This run uses the IHP SG13G2 PDK with a modified .lib file. The gates' delay, capacitance and power values were changed, so the results differ from those of the original IHP SG13G2. The other PDK files (.lef, .gds, wire RC) are unchanged.

**config.mk**
```make
export PLATFORM = ihp-sg13g2
export DESIGN_NAME = muldiv_iter
export DESIGN_NICKNAME = d
export VERILOG_FILES = /design/src/rtl/muldiv_iter.sv
export SDC_FILE = /design/constraint.sdc
export NUM_CORES = 2
export LEC_CHECK = 0
export BUFFER_PORTS_ARGS = -buffer_cell sg13g2_buf_4
export CORE_ASPECT_RATIO = 1.75
export CORE_MARGIN = 20
export CORE_UTILIZATION = 45
export CTS_CLUSTER_SIZE = 8
export DETAILED_ROUTE_END_ITERATION = 10
export GPL_ROUTABILITY_DRIVEN = 0
export LIB_FILES = /design/modified/sg13g2_stdcell_typ_1p20V_25C.lib
export MAX_ROUTING_LAYER = Metal4
export PLACE_DENSITY = 0.62
export SYNTH_ARGS = -nofsm -noshare
export SYNTH_HDL_FRONTEND = slang
export SYNTH_SLANG_ARGS = --single-unit
export TNS_END_PERCENT = 100
```
**constraint.sdc**
```tcl
create_clock -name clk_i -period 9.2 [get_ports clk_i]
set_clock_uncertainty 0.15 [all_clocks]
set_input_delay 0.46 -clock clk_i [delete_from_list [all_inputs] [get_ports clk_i]]
set_output_delay 0.46 -clock clk_i [all_outputs]
set_load 0.1 [all_outputs]
```
**src/rtl/muldiv_iter.sv**
```systemverilog
// Iterative RISC-V M-extension unit: MUL/MULH/MULHSU/MULHU/DIV/DIVU/REM/REMU
// behind a valid/ready handshake, with a radix-2 restoring divider and a
// selectable single-cycle or shift-add multiplier.
module muldiv_iter #(
  parameter int unsigned XLEN          = 32,
  parameter int unsigned MUL_ITERATIVE = 0
) (
  input  logic            clk_i,
  input  logic            rst_ni,
  input  logic            valid_i,
  output logic            ready_o,
  input  logic [2:0]      op_i,
  input  logic [XLEN-1:0] a_i,
  input  logic [XLEN-1:0] b_i,
  input  logic            kill_i,
  output logic            valid_o,
  input  logic            ready_i,
  output logic [XLEN-1:0] result_o,
  output logic            busy_o
);

  localparam int unsigned CW = $clog2(XLEN);

  localparam logic [2:0] OP_MUL    = 3'b000;
  localparam logic [2:0] OP_MULH   = 3'b001;
  localparam logic [2:0] OP_MULHSU = 3'b010;
  localparam logic [2:0] OP_DIV    = 3'b100;
  localparam logic [2:0] OP_REM    = 3'b110;

  localparam logic [XLEN-1:0] MIN_INT = {1'b1, {(XLEN-1){1'b0}}};

  typedef enum logic [1:0] {
    S_IDLE,
    S_MUL,
    S_DIV,
    S_DONE
  } state_e;

  state_e          state_q, state_d;
  logic [2:0]      op_q, op_d;
  logic            sa_q, sa_d;
  logic            sb_q, sb_d;
  logic [XLEN-1:0] bm_q, bm_d;
  logic [XLEN-1:0] hi_q, hi_d;
  logic [XLEN-1:0] lo_q, lo_d;
  logic [CW-1:0]   cnt_q, cnt_d;
  logic [XLEN-1:0] result_q, result_d;

  logic            a_neg_in, b_neg_in;
  logic [XLEN-1:0] a_mag_in, b_mag_in;
  logic            b_zero_in, ovf_in;
  logic [2*XLEN-1:0] prod_fast;
  logic [2*XLEN-1:0] prod_fast_fin;

  logic [XLEN:0]     mul_sum;
  logic [XLEN-1:0]   mul_hi, mul_lo;
  logic [2*XLEN-1:0] mul_fin;

  logic [XLEN:0]   div_shift;
  logic            div_ge;
  logic [XLEN-1:0] div_diff;
  logic [XLEN-1:0] div_hi, div_lo;
  logic [XLEN-1:0] quo_fin, rem_fin;

  function automatic logic [XLEN-1:0] pick_half(input logic [2:0] op,
                                                input logic [2*XLEN-1:0] p);
    return (op == OP_MUL) ? p[XLEN-1:0] : p[2*XLEN-1:XLEN];
  endfunction

  // Operand signedness depends on the opcode; unsigned ops and MUL use raw bits.
  always_comb begin
    a_neg_in  = a_i[XLEN-1] & ((op_i == OP_MULH) | (op_i == OP_MULHSU) |
                               (op_i == OP_DIV)  | (op_i == OP_REM));
    b_neg_in  = b_i[XLEN-1] & ((op_i == OP_MULH) | (op_i == OP_DIV) |
                               (op_i == OP_REM));
    a_mag_in  = a_neg_in ? (~a_i + 1'b1) : a_i;
    b_mag_in  = b_neg_in ? (~b_i + 1'b1) : b_i;
    b_zero_in = (b_i == '0);
    ovf_in    = ((op_i == OP_DIV) | (op_i == OP_REM)) &
                (a_i == MIN_INT) & (b_i == {XLEN{1'b1}});
  end

  generate
    if (MUL_ITERATIVE == 0) begin : g_fast_mul
      assign prod_fast = {{XLEN{1'b0}}, a_mag_in} * {{XLEN{1'b0}}, b_mag_in};
    end else begin : g_no_fast_mul
      assign prod_fast = '0;
    end
  endgenerate

  assign prod_fast_fin = (a_neg_in ^ b_neg_in) ? (~prod_fast + 1'b1) : prod_fast;

  // hi/lo double as product accumulator/multiplier and remainder/quotient.
  always_comb begin
    mul_sum = {1'b0, hi_q} + {1'b0, (lo_q[0] ? bm_q : {XLEN{1'b0}})};
    mul_hi  = mul_sum[XLEN:1];
    mul_lo  = {mul_sum[0], lo_q[XLEN-1:1]};
    mul_fin = (sa_q ^ sb_q) ? (~{mul_hi, mul_lo} + 1'b1) : {mul_hi, mul_lo};

    div_shift = {hi_q, lo_q[XLEN-1]};
    div_ge    = (div_shift >= {1'b0, bm_q});
    div_diff  = div_shift[XLEN-1:0] - bm_q;
    div_hi    = div_ge ? div_diff : div_shift[XLEN-1:0];
    div_lo    = {lo_q[XLEN-2:0], div_ge};
    quo_fin   = (sa_q ^ sb_q) ? (~div_lo + 1'b1) : div_lo;
    rem_fin   = sa_q ? (~div_hi + 1'b1) : div_hi;
  end

  always_comb begin
    state_d  = state_q;
    op_d     = op_q;
    sa_d     = sa_q;
    sb_d     = sb_q;
    bm_d     = bm_q;
    hi_d     = hi_q;
    lo_d     = lo_q;
    cnt_d    = cnt_q;
    result_d = result_q;

    case (state_q)
      S_IDLE: begin
        if (valid_i) begin
          op_d = op_i;
          sa_d = a_neg_in;
          sb_d = b_neg_in;
          bm_d = b_mag_in;
          hi_d = '0;
          lo_d = a_mag_in;
          if (!op_i[2]) begin
            if (MUL_ITERATIVE != 0) begin
              state_d = S_MUL;
              cnt_d   = CW'(XLEN - 1);
            end else begin
              result_d = pick_half(op_i, prod_fast_fin);
              state_d  = S_DONE;
            end
          end else if (b_zero_in) begin
            result_d = op_i[1] ? a_i : {XLEN{1'b1}};
            state_d  = S_DONE;
          end else if (ovf_in) begin
            result_d = op_i[1] ? {XLEN{1'b0}} : MIN_INT;
            state_d  = S_DONE;
          end else begin
            state_d = S_DIV;
            cnt_d   = CW'(XLEN - 1);
          end
        end
      end
      S_MUL: begin
        hi_d = mul_hi;
        lo_d = mul_lo;
        if (cnt_q == '0) begin
          result_d = pick_half(op_q, mul_fin);
          state_d  = S_DONE;
        end else begin
          cnt_d = cnt_q - 1'b1;
        end
      end
      S_DIV: begin
        hi_d = div_hi;
        lo_d = div_lo;
        if (cnt_q == '0) begin
          result_d = op_q[1] ? rem_fin : quo_fin;
          state_d  = S_DONE;
        end else begin
          cnt_d = cnt_q - 1'b1;
        end
      end
      S_DONE: begin
        if (ready_i) begin
          state_d = S_IDLE;
        end
      end
      default: begin
        state_d = S_IDLE;
      end
    endcase

    // A flush wins over everything, including a request presented alongside it.
    if (kill_i) begin
      state_d  = S_IDLE;
      cnt_d    = '0;
      result_d = '0;
    end
  end

  always_ff @(posedge clk_i) begin
    if (!rst_ni) begin
      state_q  <= S_IDLE;
      op_q     <= '0;
      sa_q     <= 1'b0;
      sb_q     <= 1'b0;
      bm_q     <= '0;
      hi_q     <= '0;
      lo_q     <= '0;
      cnt_q    <= '0;
      result_q <= '0;
    end else begin
      state_q  <= state_d;
      op_q     <= op_d;
      sa_q     <= sa_d;
      sb_q     <= sb_d;
      bm_q     <= bm_d;
      hi_q     <= hi_d;
      lo_q     <= lo_d;
      cnt_q    <= cnt_d;
      result_q <= result_d;
    end
  end

  assign ready_o  = (state_q == S_IDLE) & rst_ni;
  assign busy_o   = (state_q != S_IDLE);
  assign valid_o  = (state_q == S_DONE);
  assign result_o = result_q;

endmodule

```
**ihp-sg13g2_excerpts/config.mk**
```make
# Some lines of ihp-sg13g2/config.mk
# The design's config.mk overrides what is set with ?=.
export DONT_USE_CELLS += \
sg13g2_lgcp_1 \
sg13g2_sighold \
sg13g2_slgcp_1 \
sg13g2_dfrbp_2
export MIN_ROUTING_LAYER    ?= Metal2
export MAX_ROUTING_LAYER    ?= Metal5
```
**ihp-sg13g2_excerpts/tech.lef**
```lef
# Some lines of ihp-sg13g2/lef/sg13g2_tech.lef
LAYER Metal2
  TYPE ROUTING ;
  DIRECTION VERTICAL ;
  PITCH 0.48 ;
  WIDTH 0.20 ;
END Metal2
LAYER Metal3
  TYPE ROUTING ;
  DIRECTION HORIZONTAL ;
  PITCH 0.42 ;
  WIDTH 0.20 ;
END Metal3
LAYER Metal4
  TYPE ROUTING ;
  DIRECTION VERTICAL ;
  PITCH 0.48 ;
  WIDTH 0.20 ;
END Metal4
LAYER Metal5
  TYPE ROUTING ;
  DIRECTION HORIZONTAL ;
  PITCH 0.42 ;
  WIDTH 0.20 ;
END Metal5
# Some lines of ihp-sg13g2/lef/sg13g2_stdcell.lef
SITE CoreSite
  CLASS CORE ;
  SIZE 0.48 BY 3.78 ;
END CoreSite
```
**ihp-sg13g2_excerpts/setRC.tcl**
```tcl
# Some lines of ihp-sg13g2/setRC.tcl
# kohm/um and pF/um, for estimates until the routed wires are extracted.
set_layer_rc -layer Metal2 -resistance 2.53519E-03 -capacitance 1.69121E-04
set_layer_rc -layer Metal3 -resistance 1.54329E-03 -capacitance 1.82832E-04
set_layer_rc -layer Metal4 -resistance 6.31424E-04 -capacitance 1.66454E-04
set_layer_rc -layer Metal5 -resistance 6.84051E-04 -capacitance 8.57431E-05
set_wire_rc -signal -resistance 2.07259E-03 -capacitance 1.73072E-04
set_wire_rc -clock -resistance 2.48603E-03 -capacitance 1.44812E-04
```
**ihp-sg13g2_excerpts/modified/cells.lib**
```liberty
/* Modified .lib (not the original IHP SG13G2 values) */
/* An excerpt, not the whole library; the values are the modified ones that the flow read. Cells:
   for some kinds of gate, the type with the most instances after synthesis. It also covers part of
   the worst setup path after synthesis. Some of that path's arcs have their delay table, with only
   the index points near the path's slews and loads. Further tables are examples, with their first
   few index points only. Everything else is left out. */
/* /design/modified/sg13g2_stdcell_typ_1p20V_25C.lib (modified) */
library (sg13g2_stdcell_typ_1p20V_25C) {
  delay_model : table_lookup;
  capacitive_load_unit (1,pf);
  leakage_power_unit : "1pW";
  time_unit : "1ns";
  voltage_unit : "1V";
  input_threshold_pct_fall : 50;
  input_threshold_pct_rise : 50;
  nom_voltage : 1.2;
  output_threshold_pct_fall : 50;
  output_threshold_pct_rise : 50;
  slew_lower_threshold_pct_fall : 20;
  slew_lower_threshold_pct_rise : 20;
  slew_upper_threshold_pct_fall : 80;
  slew_upper_threshold_pct_rise : 80;
  power_lut_template (POWER_7x7ds1) {
    variable_1 : input_transition_time;
    variable_2 : total_output_net_capacitance;
  }
  lu_table_template (TIMING_DELAY_7x7ds1) {
    variable_1 : input_net_transition;
    variable_2 : total_output_net_capacitance;
  }
  cell (sg13g2_a21oi_1) {
    area : 9.072;
    cell_leakage_power : 113.332;
    pin (Y) {
      direction : "output";
      function : "!((A1*A2)+B1)";
    }
    pin (A1) {
      direction : "input";
      capacitance : 0.00346601;
    }
    pin (A2) {
      direction : "input";
      capacitance : 0.00350691;
    }
    pin (B1) {
      direction : "input";
      capacitance : 0.00331003;
    }
  }
  cell (sg13g2_a21oi_2) {
    area : 14.5152;
    pin (Y) {
      direction : "output";
      function : "!((A1*A2)+B1)";
      timing () {
        related_pin : "A1";
        timing_sense : negative_unate;
        timing_type : combinational;
        cell_rise (TIMING_DELAY_7x7ds1) {
          index_1 ("0.0186, 0.0966");
          index_2 ("0.001, 0.0468");
          values ( \
            "0.047385, 0.198157", \
            "0.0747007, 0.234091" \
          );
        }
      }
    }
    pin (A1) {
      direction : "input";
      capacitance : 0.006685;
    }
    pin (A2) {
      direction : "input";
      capacitance : 0.00699232;
    }
    pin (B1) {
      direction : "input";
      capacitance : 0.00648613;
    }
  }
  cell (sg13g2_and2_1) {
    area : 9.072;
    cell_leakage_power : 110.088;
    pin (X) {
      direction : "output";
      function : "(A*B)";
      timing () {
        related_pin : "A";
        timing_sense : positive_unate;
        timing_type : combinational;
        cell_rise (TIMING_DELAY_7x7ds1) {
          index_1 ("0.0966, 0.174, 0.3294");
          index_2 ("0.001, 0.0234, 0.039");
          values ( \
            "0.0906082, 0.154785, 0.194922", \
            "0.110042, 0.174979, 0.215324", \
            "0.137509, 0.20513, 0.245249" \
          );
        }
      }
    }
    pin (A) {
      direction : "input";
      capacitance : 0.00279682;
    }
    pin (B) {
      direction : "input";
      capacitance : 0.00278973;
    }
  }
  cell (sg13g2_buf_1) {
    area : 7.2576;
    cell_leakage_power : 80.5314;
    pin (X) {
      direction : "output";
      function : "A";
    }
    pin (A) {
      direction : "input";
      capacitance : 0.0026029;
    }
  }
  cell (sg13g2_buf_4) {
    area : 14.5152;
    pin (X) {
      direction : "output";
      function : "A";
      timing () {
        related_pin : "A";
        timing_sense : positive_unate;
        timing_type : combinational;
        cell_rise (TIMING_DELAY_7x7ds1) {
          index_1 ("0.0186, 0.0966");
          index_2 ("0.001, 0.0936, 0.156");
          values ( \
            "0.0680282, 0.140613, 0.182874", \
            "0.10806, 0.18178, 0.223821" \
          );
        }
      }
    }
    pin (A) {
      direction : "input";
      capacitance : 0.00425747;
    }
  }
  cell (sg13g2_dfrbpq_1) {
    area : 48.9888;
    cell_leakage_power : 408.413;
    pin (Q) {
      direction : "output";
      function : "IQ";
      timing () {
        related_pin : "CLK";
        timing_sense : non_unate;
        timing_type : rising_edge;
        cell_rise (TIMING_DELAY_7x7ds1) {
          index_1 ("0.0186, 0.0966");
          index_2 ("0.001, 0.0234");
          values ( \
            "0.187574, 0.265867", \
            "0.23266, 0.311642" \
          );
        }
      }
    }
    pin (CLK) {
      direction : "input";
      capacitance : 0.00252041;
    }
    pin (D) {
      direction : "input";
      capacitance : 0.00129185;
    }
    pin (RESET_B) {
      direction : "input";
      capacitance : 0.00462886;
    }
    ff (IQ,IQN) {
      clear : "RESET_B'";
      clocked_on : "CLK";
      next_state : "D";
    }
  }
  cell (sg13g2_inv_1) {
    area : 5.4432;
    cell_leakage_power : 56.7029;
    pin (Y) {
      direction : "output";
      function : "!(A)";
      timing () {
        related_pin : "A";
        timing_sense : negative_unate;
        timing_type : combinational;
        cell_rise (TIMING_DELAY_7x7ds1) {
          index_1 ("0.0186, 0.0966");
          index_2 ("0.001, 0.0234");
          values ( \
            "0.0199478, 0.08235", \
            "0.0386384, 0.123558" \
          );
        }
      }
    }
    pin (A) {
      direction : "input";
      capacitance : 0.0028101;
    }
  }
  cell (sg13g2_mux2_1) {
    area : 18.144;
    cell_leakage_power : 204.461;
    pin (X) {
      direction : "output";
      function : "(!S*A0)+(S*A1)";
      timing () {
        related_pin : "A0";
        timing_sense : positive_unate;
        timing_type : combinational;
        cell_rise (TIMING_DELAY_7x7ds1) {
          index_1 ("0.0186, 0.0966");
          index_2 ("0.001, 0.0234, 0.039");
          values ( \
            "0.109645, 0.207655, 0.269261", \
            "0.158932, 0.257404, 0.319144" \
          );
        }
      }
    }
    pin (A0) {
      direction : "input";
      capacitance : 0.00275274;
    }
    pin (A1) {
      direction : "input";
      capacitance : 0.00285576;
    }
    pin (S) {
      direction : "input";
      capacitance : 0.00499981;
    }
  }
  cell (sg13g2_nand2_1) {
    area : 7.2576;
    cell_leakage_power : 90.1826;
    pin (Y) {
      direction : "output";
      function : "!(A*B)";
    }
    pin (A) {
      direction : "input";
      capacitance : 0.0032611;
    }
    pin (B) {
      direction : "input";
      capacitance : 0.00336528;
    }
  }
  cell (sg13g2_nand4_1) {
    area : 10.8864;
    pin (Y) {
      direction : "output";
      function : "!(A*B*C*D)";
      timing () {
        related_pin : "C";
        timing_sense : negative_unate;
        timing_type : combinational;
        cell_fall (TIMING_DELAY_7x7ds1) {
          index_1 ("0.0186, 0.0966");
          index_2 ("0.001, 0.0234");
          values ( \
            "0.0981952, 0.318821", \
            "0.130002, 0.356006" \
          );
        }
      }
    }
    pin (A) {
      direction : "input";
      capacitance : 0.00324426;
    }
    pin (B) {
      direction : "input";
      capacitance : 0.00340168;
    }
    pin (C) {
      direction : "input";
      capacitance : 0.00342285;
    }
    pin (D) {
      direction : "input";
      capacitance : 0.00338925;
    }
  }
  cell (sg13g2_nor2_1) {
    area : 7.2576;
    cell_leakage_power : 103.654;
    pin (Y) {
      direction : "output";
      function : "!(A+B)";
      internal_power () {
        related_pin : "B";
        rise_power (POWER_7x7ds1) {
          index_1 ("0.0186, 0.0966, 0.174");
          index_2 ("0.001, 0.0234, 0.039");
          values ( \
            "0.0031776, 0.00377194, 0.00377551", \
            "0.00305894, 0.00341162, 0.00346215", \
            "0.00327814, 0.00338016, 0.00340724" \
          );
        }
      }
    }
    pin (A) {
      direction : "input";
      capacitance : 0.00310149;
    }
    pin (B) {
      direction : "input";
      capacitance : 0.00297744;
    }
  }
  cell (sg13g2_nor3_2) {
    area : 16.3296;
    pin (Y) {
      direction : "output";
      function : "!(A+B+C)";
      timing () {
        related_pin : "B";
        timing_sense : negative_unate;
        timing_type : combinational;
        cell_rise (TIMING_DELAY_7x7ds1) {
          index_1 ("0.0186, 0.0966, 0.174");
          index_2 ("0.001, 0.0468");
          values ( \
            "0.0860477, 0.358295", \
            "0.118694, 0.396989", \
            "0.138061, 0.431818" \
          );
        }
      }
    }
    pin (A) {
      direction : "input";
      capacitance : 0.00587488;
    }
    pin (B) {
      direction : "input";
      capacitance : 0.00586684;
    }
    pin (C) {
      direction : "input";
      capacitance : 0.00568329;
    }
  }
  cell (sg13g2_o21ai_1) {
    area : 9.072;
    cell_leakage_power : 143.103;
    pin (Y) {
      direction : "output";
      function : "!((A1+A2)*B1)";
      timing () {
        related_pin : "A2";
        timing_sense : negative_unate;
        timing_type : combinational;
        cell_rise (TIMING_DELAY_7x7ds1) {
          index_1 ("0.0186, 0.0966");
          index_2 ("0.001, 0.0234, 0.039");
          values ( \
            "0.0608232, 0.225019, 0.336685", \
            "0.0914133, 0.262072, 0.374105" \
          );
        }
      }
      internal_power () {
        related_pin : "B1";
        rise_power (POWER_7x7ds1) {
          index_1 ("0.0186, 0.0966, 0.174");
          index_2 ("0.001, 0.0234");
          values ( \
            "0.00293444, 0.0038243", \
            "0.00266869, 0.00341533", \
            "0.00292561, 0.00316469" \
          );
        }
      }
    }
    pin (A1) {
      direction : "input";
      capacitance : 0.00387728;
    }
    pin (A2) {
      direction : "input";
      capacitance : 0.00384169;
    }
    pin (B1) {
      direction : "input";
      capacitance : 0.00369107;
    }
  }
  cell (sg13g2_or2_1) {
    area : 9.072;
    cell_leakage_power : 157.406;
    pin (X) {
      direction : "output";
      function : "(A+B)";
    }
    pin (A) {
      direction : "input";
      capacitance : 0.00288844;
    }
    pin (B) {
      direction : "input";
      capacitance : 0.00268763;
    }
  }
  cell (sg13g2_or4_1) {
    area : 14.5152;
    pin (X) {
      direction : "output";
      function : "(A+B+C+D)";
      timing () {
        related_pin : "A";
        timing_sense : positive_unate;
        timing_type : combinational;
        cell_fall (TIMING_DELAY_7x7ds1) {
          index_1 ("0.0186, 0.0966");
          index_2 ("0.001, 0.0234");
          values ( \
            "0.21241, 0.311553", \
            "0.242261, 0.34138" \
          );
        }
      }
    }
    pin (A) {
      direction : "input";
      capacitance : 0.00302778;
    }
    pin (B) {
      direction : "input";
      capacitance : 0.00292167;
    }
    pin (C) {
      direction : "input";
      capacitance : 0.00288334;
    }
    pin (D) {
      direction : "input";
      capacitance : 0.00278728;
    }
  }
  cell (sg13g2_tiehi) {
    area : 7.2576;
    cell_leakage_power : 44.7109;
    pin (L_HI) {
      direction : "output";
      function : "1";
    }
  }
  cell (sg13g2_xnor2_1) {
    area : 14.5152;
    cell_leakage_power : 206.453;
    pin (Y) {
      direction : "output";
      function : "!(A^B)";
      timing () {
        related_pin : "A";
        timing_sense : non_unate;
        timing_type : combinational;
        cell_rise (TIMING_DELAY_7x7ds1) {
          index_1 ("0.0186, 0.0966, 0.174");
          index_2 ("0.001, 0.0234, 0.039");
          values ( \
            "0.0505884, 0.173366, 0.257003", \
            "0.0762022, 0.203282, 0.287257", \
            "0.0921139, 0.229121, 0.313822" \
          );
        }
      }
      internal_power () {
        related_pin : "B";
        rise_power (POWER_7x7ds1) {
          index_1 ("0.0186, 0.0966");
          index_2 ("0.001, 0.0234, 0.039");
          values ( \
            "0.0111365, 0.0110902, 0.0108376", \
            "0.0106645, 0.0108852, 0.0108315" \
          );
        }
      }
    }
    pin (A) {
      direction : "input";
      capacitance : 0.00775807;
    }
    pin (B) {
      direction : "input";
      capacitance : 0.00702187;
    }
  }
}
```
(results with the modified .lib)
== Use of the excerpt's cells after synthesis ==
{| class="wikitable"
|+ Cells by type
! library cell !! number !! area of all instances (sq um)
|-
| nor2_1 || 1548 || 11234.8
|-
| o21ai_1 || 1414 || 12827.8
|-
| nand2_1 || 1411 || 10240.5
|-
| xnor2_1 || 1356 || 19682.6
|-
| buf_1 || 1084 || 7867.2
|-
| a21oi_1 || 1079 || 9788.7
|-
| buf_4 || 299 || 4340.0
|-
| and2_1 || 299 || 2712.5
|-
| nand4_1 || 284 || 3091.7
|-
| inv_1 || 274 || 1491.4
|-
| or2_1 || 234 || 2122.8
|-
| dfrbpq_1 || 140 || 6858.4
|-
| mux2_1 || 103 || 1868.8
|-
| or4_1 || 62 || 899.9
|-
| a21oi_2 || 51 || 740.3
|-
| nor3_2 || 34 || 555.2
|-
| tiehi || 1 || 7.3
|-
| types not in the excerpt (25) || 4594 || 54668.4
|-
| all cells || 14267 || 150998.6
|}

== Worst setup path after synthesis, arc by arc ==
Ideal clock, no wire load.

* Kind: input-to-reg
* Arrival at the input port: 0.4600 ns

{| class="wikitable"
|+ Arcs
! library cell !! pins !! edge in and out !! input slew (ns) !! output load (pF) !! arc delay (ns)
|-
| buf_4 || A to X || fall to fall || 0.0000 || 0.0130 || 0.0594
|-
| or4_1 || A to X || fall to fall || 0.0236 || 0.0097 || 0.2528
|-
| buf_8 || A to X || fall to fall || 0.0723 || 0.0509 || 0.1022
|-
| buf_8 || A to X || fall to fall || 0.0345 || 0.0392 || 0.0808
|-
| nor4_2 || A to Y || fall to rise || 0.0294 || 0.0070 || 0.2004
|-
| or3_1 || C to X || rise to rise || 0.1632 || 0.0044 || 0.1398
|-
| buf_4 || A to X || rise to rise || 0.0390 || 0.0278 || 0.0996
|-
| buf_8 || A to X || rise to rise || 0.0434 || 0.0347 || 0.0779
|-
| a22oi_1 || A2 to Y || rise to fall || 0.0304 || 0.0092 || 0.0980
|-
| or3_1 || C to X || fall to fall || 0.0915 || 0.0030 || 0.1665
|-
| buf_2 || A to X || fall to fall || 0.0396 || 0.0186 || 0.0907
|-
| nand2_2 || B to Y || fall to rise || 0.0400 || 0.0146 || 0.0650
|-
| (+26 left out) || - || - || - || - || -
|-
| nor3_2 || B to Y || fall to rise || 0.1426 || 0.0106 || 0.1904
|-
| nand4_1 || B to Y || rise to fall || 0.1551 || 0.0041 || 0.1706
|-
| buf_4 || A to X || fall to fall || 0.1324 || 0.0302 || 0.1268
|-
| nor3_2 || B to Y || fall to rise || 0.0397 || 0.0151 || 0.1790
|-
| and2_1 || A to X || rise to rise || 0.1998 || 0.0036 || 0.1220
|-
| nand4_1 || C to Y || rise to fall || 0.0322 || 0.0041 || 0.1342
|-
| buf_4 || A to X || fall to fall || 0.1178 || 0.0133 || 0.1107
|-
| a21o_1 || A2 to X || fall to fall || 0.0278 || 0.0068 || 0.1341
|-
| a21oi_2 || A1 to Y || fall to rise || 0.0438 || 0.0070 || 0.0764
|-
| nor2b_1 || A to Y || rise to fall || 0.0711 || 0.0036 || 0.0588
|-
| o21ai_1 || A2 to Y || fall to rise || 0.0387 || 0.0033 || 0.0856
|-
| a21o_1 || A2 to X || rise to rise || 0.0794 || 0.0013 || 0.1237
|}

* Arrival time: 7.2777 ns
* Data required time: 8.9085 ns
* Slack: 1.6308 ns

(results with the modified .lib)
==> results.py <==
metrics = {
    "routing": {
        "ant_nets": 0,
        "routed_wl_um": 609900,
        "drt-initial-drc-count": 16940,
        "drc_errors": 0,
        "routedWlPerCell_um": 38.81,
        "dr.pass1.iters": 9,
        "vias": 118400,
        "vias_per_cell": 7.533,
    },
    "global_route": {
        "grt_pass1_wl_um": 841200,
        "grt_use_metal2_pct": 48.12,
        "grt_usage_pct": 27.03,
        "antenna_found_initial": 1,
        "overflow": 0,
        "grt_pass1_vias": 98080,
        "grt-busiest-layer": "Metal2",
        "grt_max_degree": 17,
        "grtUsagemetal4_pct": 7.712,
        "metal3_usage_pct": 25.62,
    },
    "yosys": {
        "netlist.area_leader.share_pct": 13.03,
        "yosys_warnings": 1,
        "synth_seq_cells": 140,
        "syn_area_per_cell_sq_um": 10.59,
        "syn_area_sq_um": 151000,
        "synthCells": 14270,
        "yosys.area.top_type": "xnor2_1",
        "synth_cell_types": 42,
        "synth_area_leaders": "xnor2_1 (13%), o21ai_1 (8.5%), nor2_1 (7.4%)",
        "yosysSeqAreaShare_pct": 4.542,
    },
    "clock_tree": {
        "clock-sinks": 140,
        "cts.htree.levels": 5,
        "clock_path_buffers": 3,
        "path_clk_slew_ns": 0.02,
        "cts_tree": "built",
        "clk_latency_ns": 0.31,
        "clock-root-buffer": "buf_16",
        "cts-buffers-inserted": 49,
    },
    "cells_and_area": {
        "nNetsFinal": 15780,
        "drive_gt1_share_pct": 7.400,
        "final_common_cell": "buf_1",
        "stdcell_count": 15720,
        "fill_cells": 21990,
        "syn_to_final_growth_pct": 7.180,
        "antenna_cells": 0,
        "fin_area_sq_um": 161900,
        "final_cell_mix": "buf_1 (2547), nor2_1 (1521), o21ai_1 (1414), nand2_1 (1383), xnor2_1 (1356)",
    },
    "run_status": {
        "status": "finished, violations left",
        "violations": "fanout limit",
    },
    "timing": {
        "clock.fmax_ghz": 0.1126,
        "drv_fanout": 1,
        "period_share_pct": 96.53,
        "tns_ns": 0,
        "post-route-min-period_ns": 8.881,
        "relSlewSlack_pct": 54.74,
        "hold_slack_ns": 0.2185,
        "slew_viol_final": 0,
        "setup_viol": 0,
        "hold_viol_final": 0,
        "worst_pin_slew_ns": 1.135,
    },
    "floorplanning": {
        "dieHeight_um": 806.4,
        "initial_core_util_pct": 45.23,
        "dieArea_sq_um": 385400,
        "nWellTaps": 0,
        "ioPinCount": 107,
        "die_x_um": 477.9,
        "num_rows": 202,
        "core_sq_um": 333900,
    },
    "placement": {
        "portBuffers": 106,
        "dpl-instance-area_sq_um": 155800,
        "dp_hpwl_um": 512400,
        "dp.cells": 15320,
    },
    "setup_path": {
        "cp.arrival_ns": 8.88,
        "cp_slowest_stage_delay_ns": 0.40,
        "worstPathRequired_ns": 9.19,
        "slowest_stage": "a221oi_1",
        "crit_path_start_kind": "input port",
        "crit_fanout": 8,
        "critPathMostFrequentCell": "buf_1",
        "cp-end-kind": "register",
        "crit_type": "input port to register",
    },
    "job": {
        "maxCapViolCount": 0,
    },
    "min_path": {
        "holdCritPathClass": "register to register",
    },
}
-- worst paths after layout --
path / slack, ns / endpoint / from / cells after the start
max: 0.32 / result_o[29] / b_i[6] / 51
max reg2reg: 0.71 / result_o[30] / bm_q[0] / 37
min: 0.22 / cnt_q[2] / cnt_q[2] / 2
min reg2reg: 0.22 / cnt_q[2] / cnt_q[2] / 2
-- worst max-delay path, delay by kind of cell --
kind	cells	cell delay (ns)
xor gates and xnor gates	2	0.35
buffers and inverters	14	2.06
AOI/OAI and AO/OA	18	3.14
and+or+nand+nor	17	2.83
-- repair_timing --
item	CTS	global route
endpoints found under the setup margin	4	32
setup buffers	3	329
hold buffers	0	0
gates resized for setup	0	218
pin swaps	2	252
-- flip-flops by register name (all words and copies together), names as in the netlist --
name,cells
hi_q,32
bm_q,32
result_o,32
sa_q,1
sb_q,1
cnt_q,5
state_q,2
lo_q,32
op_q,3
-- cell families (layout without fill, tap and decap cells) --
kind of cell	Yosys count	in the layout	share of synthesized area, %
AOI/OAI and AO/OA	3967	3967	27.27
DFF	140	140	4.542
xor gates and xnor gates	1830	1830	17.59
and+or+nand+nor	5890	5890	34.58
buffers and inverters	2333	3643	14.71
muxes	106	106	1.301
other	1	140	0.004806
-- routing by layer --
metal	up-vias	routed length [um]
Metal1	51760	-
Metal2	53560	238200
Metal3	13070	222400
Metal4	0	149400
Metal5	-	0
-- area by class of cell --
class	instances	area, sq um	area share, %
multi-input combinational	11790	122600	75.76
timing repair buffer	3307	27560	17.02
sequential	140	6858	4.237
tie	140	1016	0.6277
inverter	275	1499	0.9259
clock buffer	61	2310	1.427
-- synthesized netlist by cell type (all sizes together) --
| cell type | count |
|---|---|
| buf | 2058 |
| nor2 | 1580 |
| nand2 | 1440 |
| o21ai | 1414 |
| xnor2 | 1356 |
| a21oi | 1130 |
| a22oi | 561 |
| nand3 | 514 |
| xor2 | 474 |
| a221oi | 433 |
| a21o | 429 |
| nor3 | 409 |
| and2 | 300 |
| nand4 | 284 |
| inv | 275 |
| or2 | 234 |
| nand2b | 231 |
| or3 | 221 |
| nor4 | 182 |
| nor2b | 143 |
| dfrbpq | 140 |
| and3 | 126 |
| and4 | 117 |
| mux2 | 104 |
| or4 | 62 |
| nand3b | 47 |
| mux4 | 2 |
| tiehi | 1 |
-- per-stage QoR --
step	utilization, %	worst slack (ns)
finish	48.48	0.3195
global route	48.48	-0.07849
CTS	47.36	0.1165
detailed placement	46.66	-0.3541
global placement	46.66	-0.2610
floorplan	-	1.631
Power is left out: the tool's default activity adds up to more than one toggle a clock period on the data nets, which glitch-free logic cannot reach.
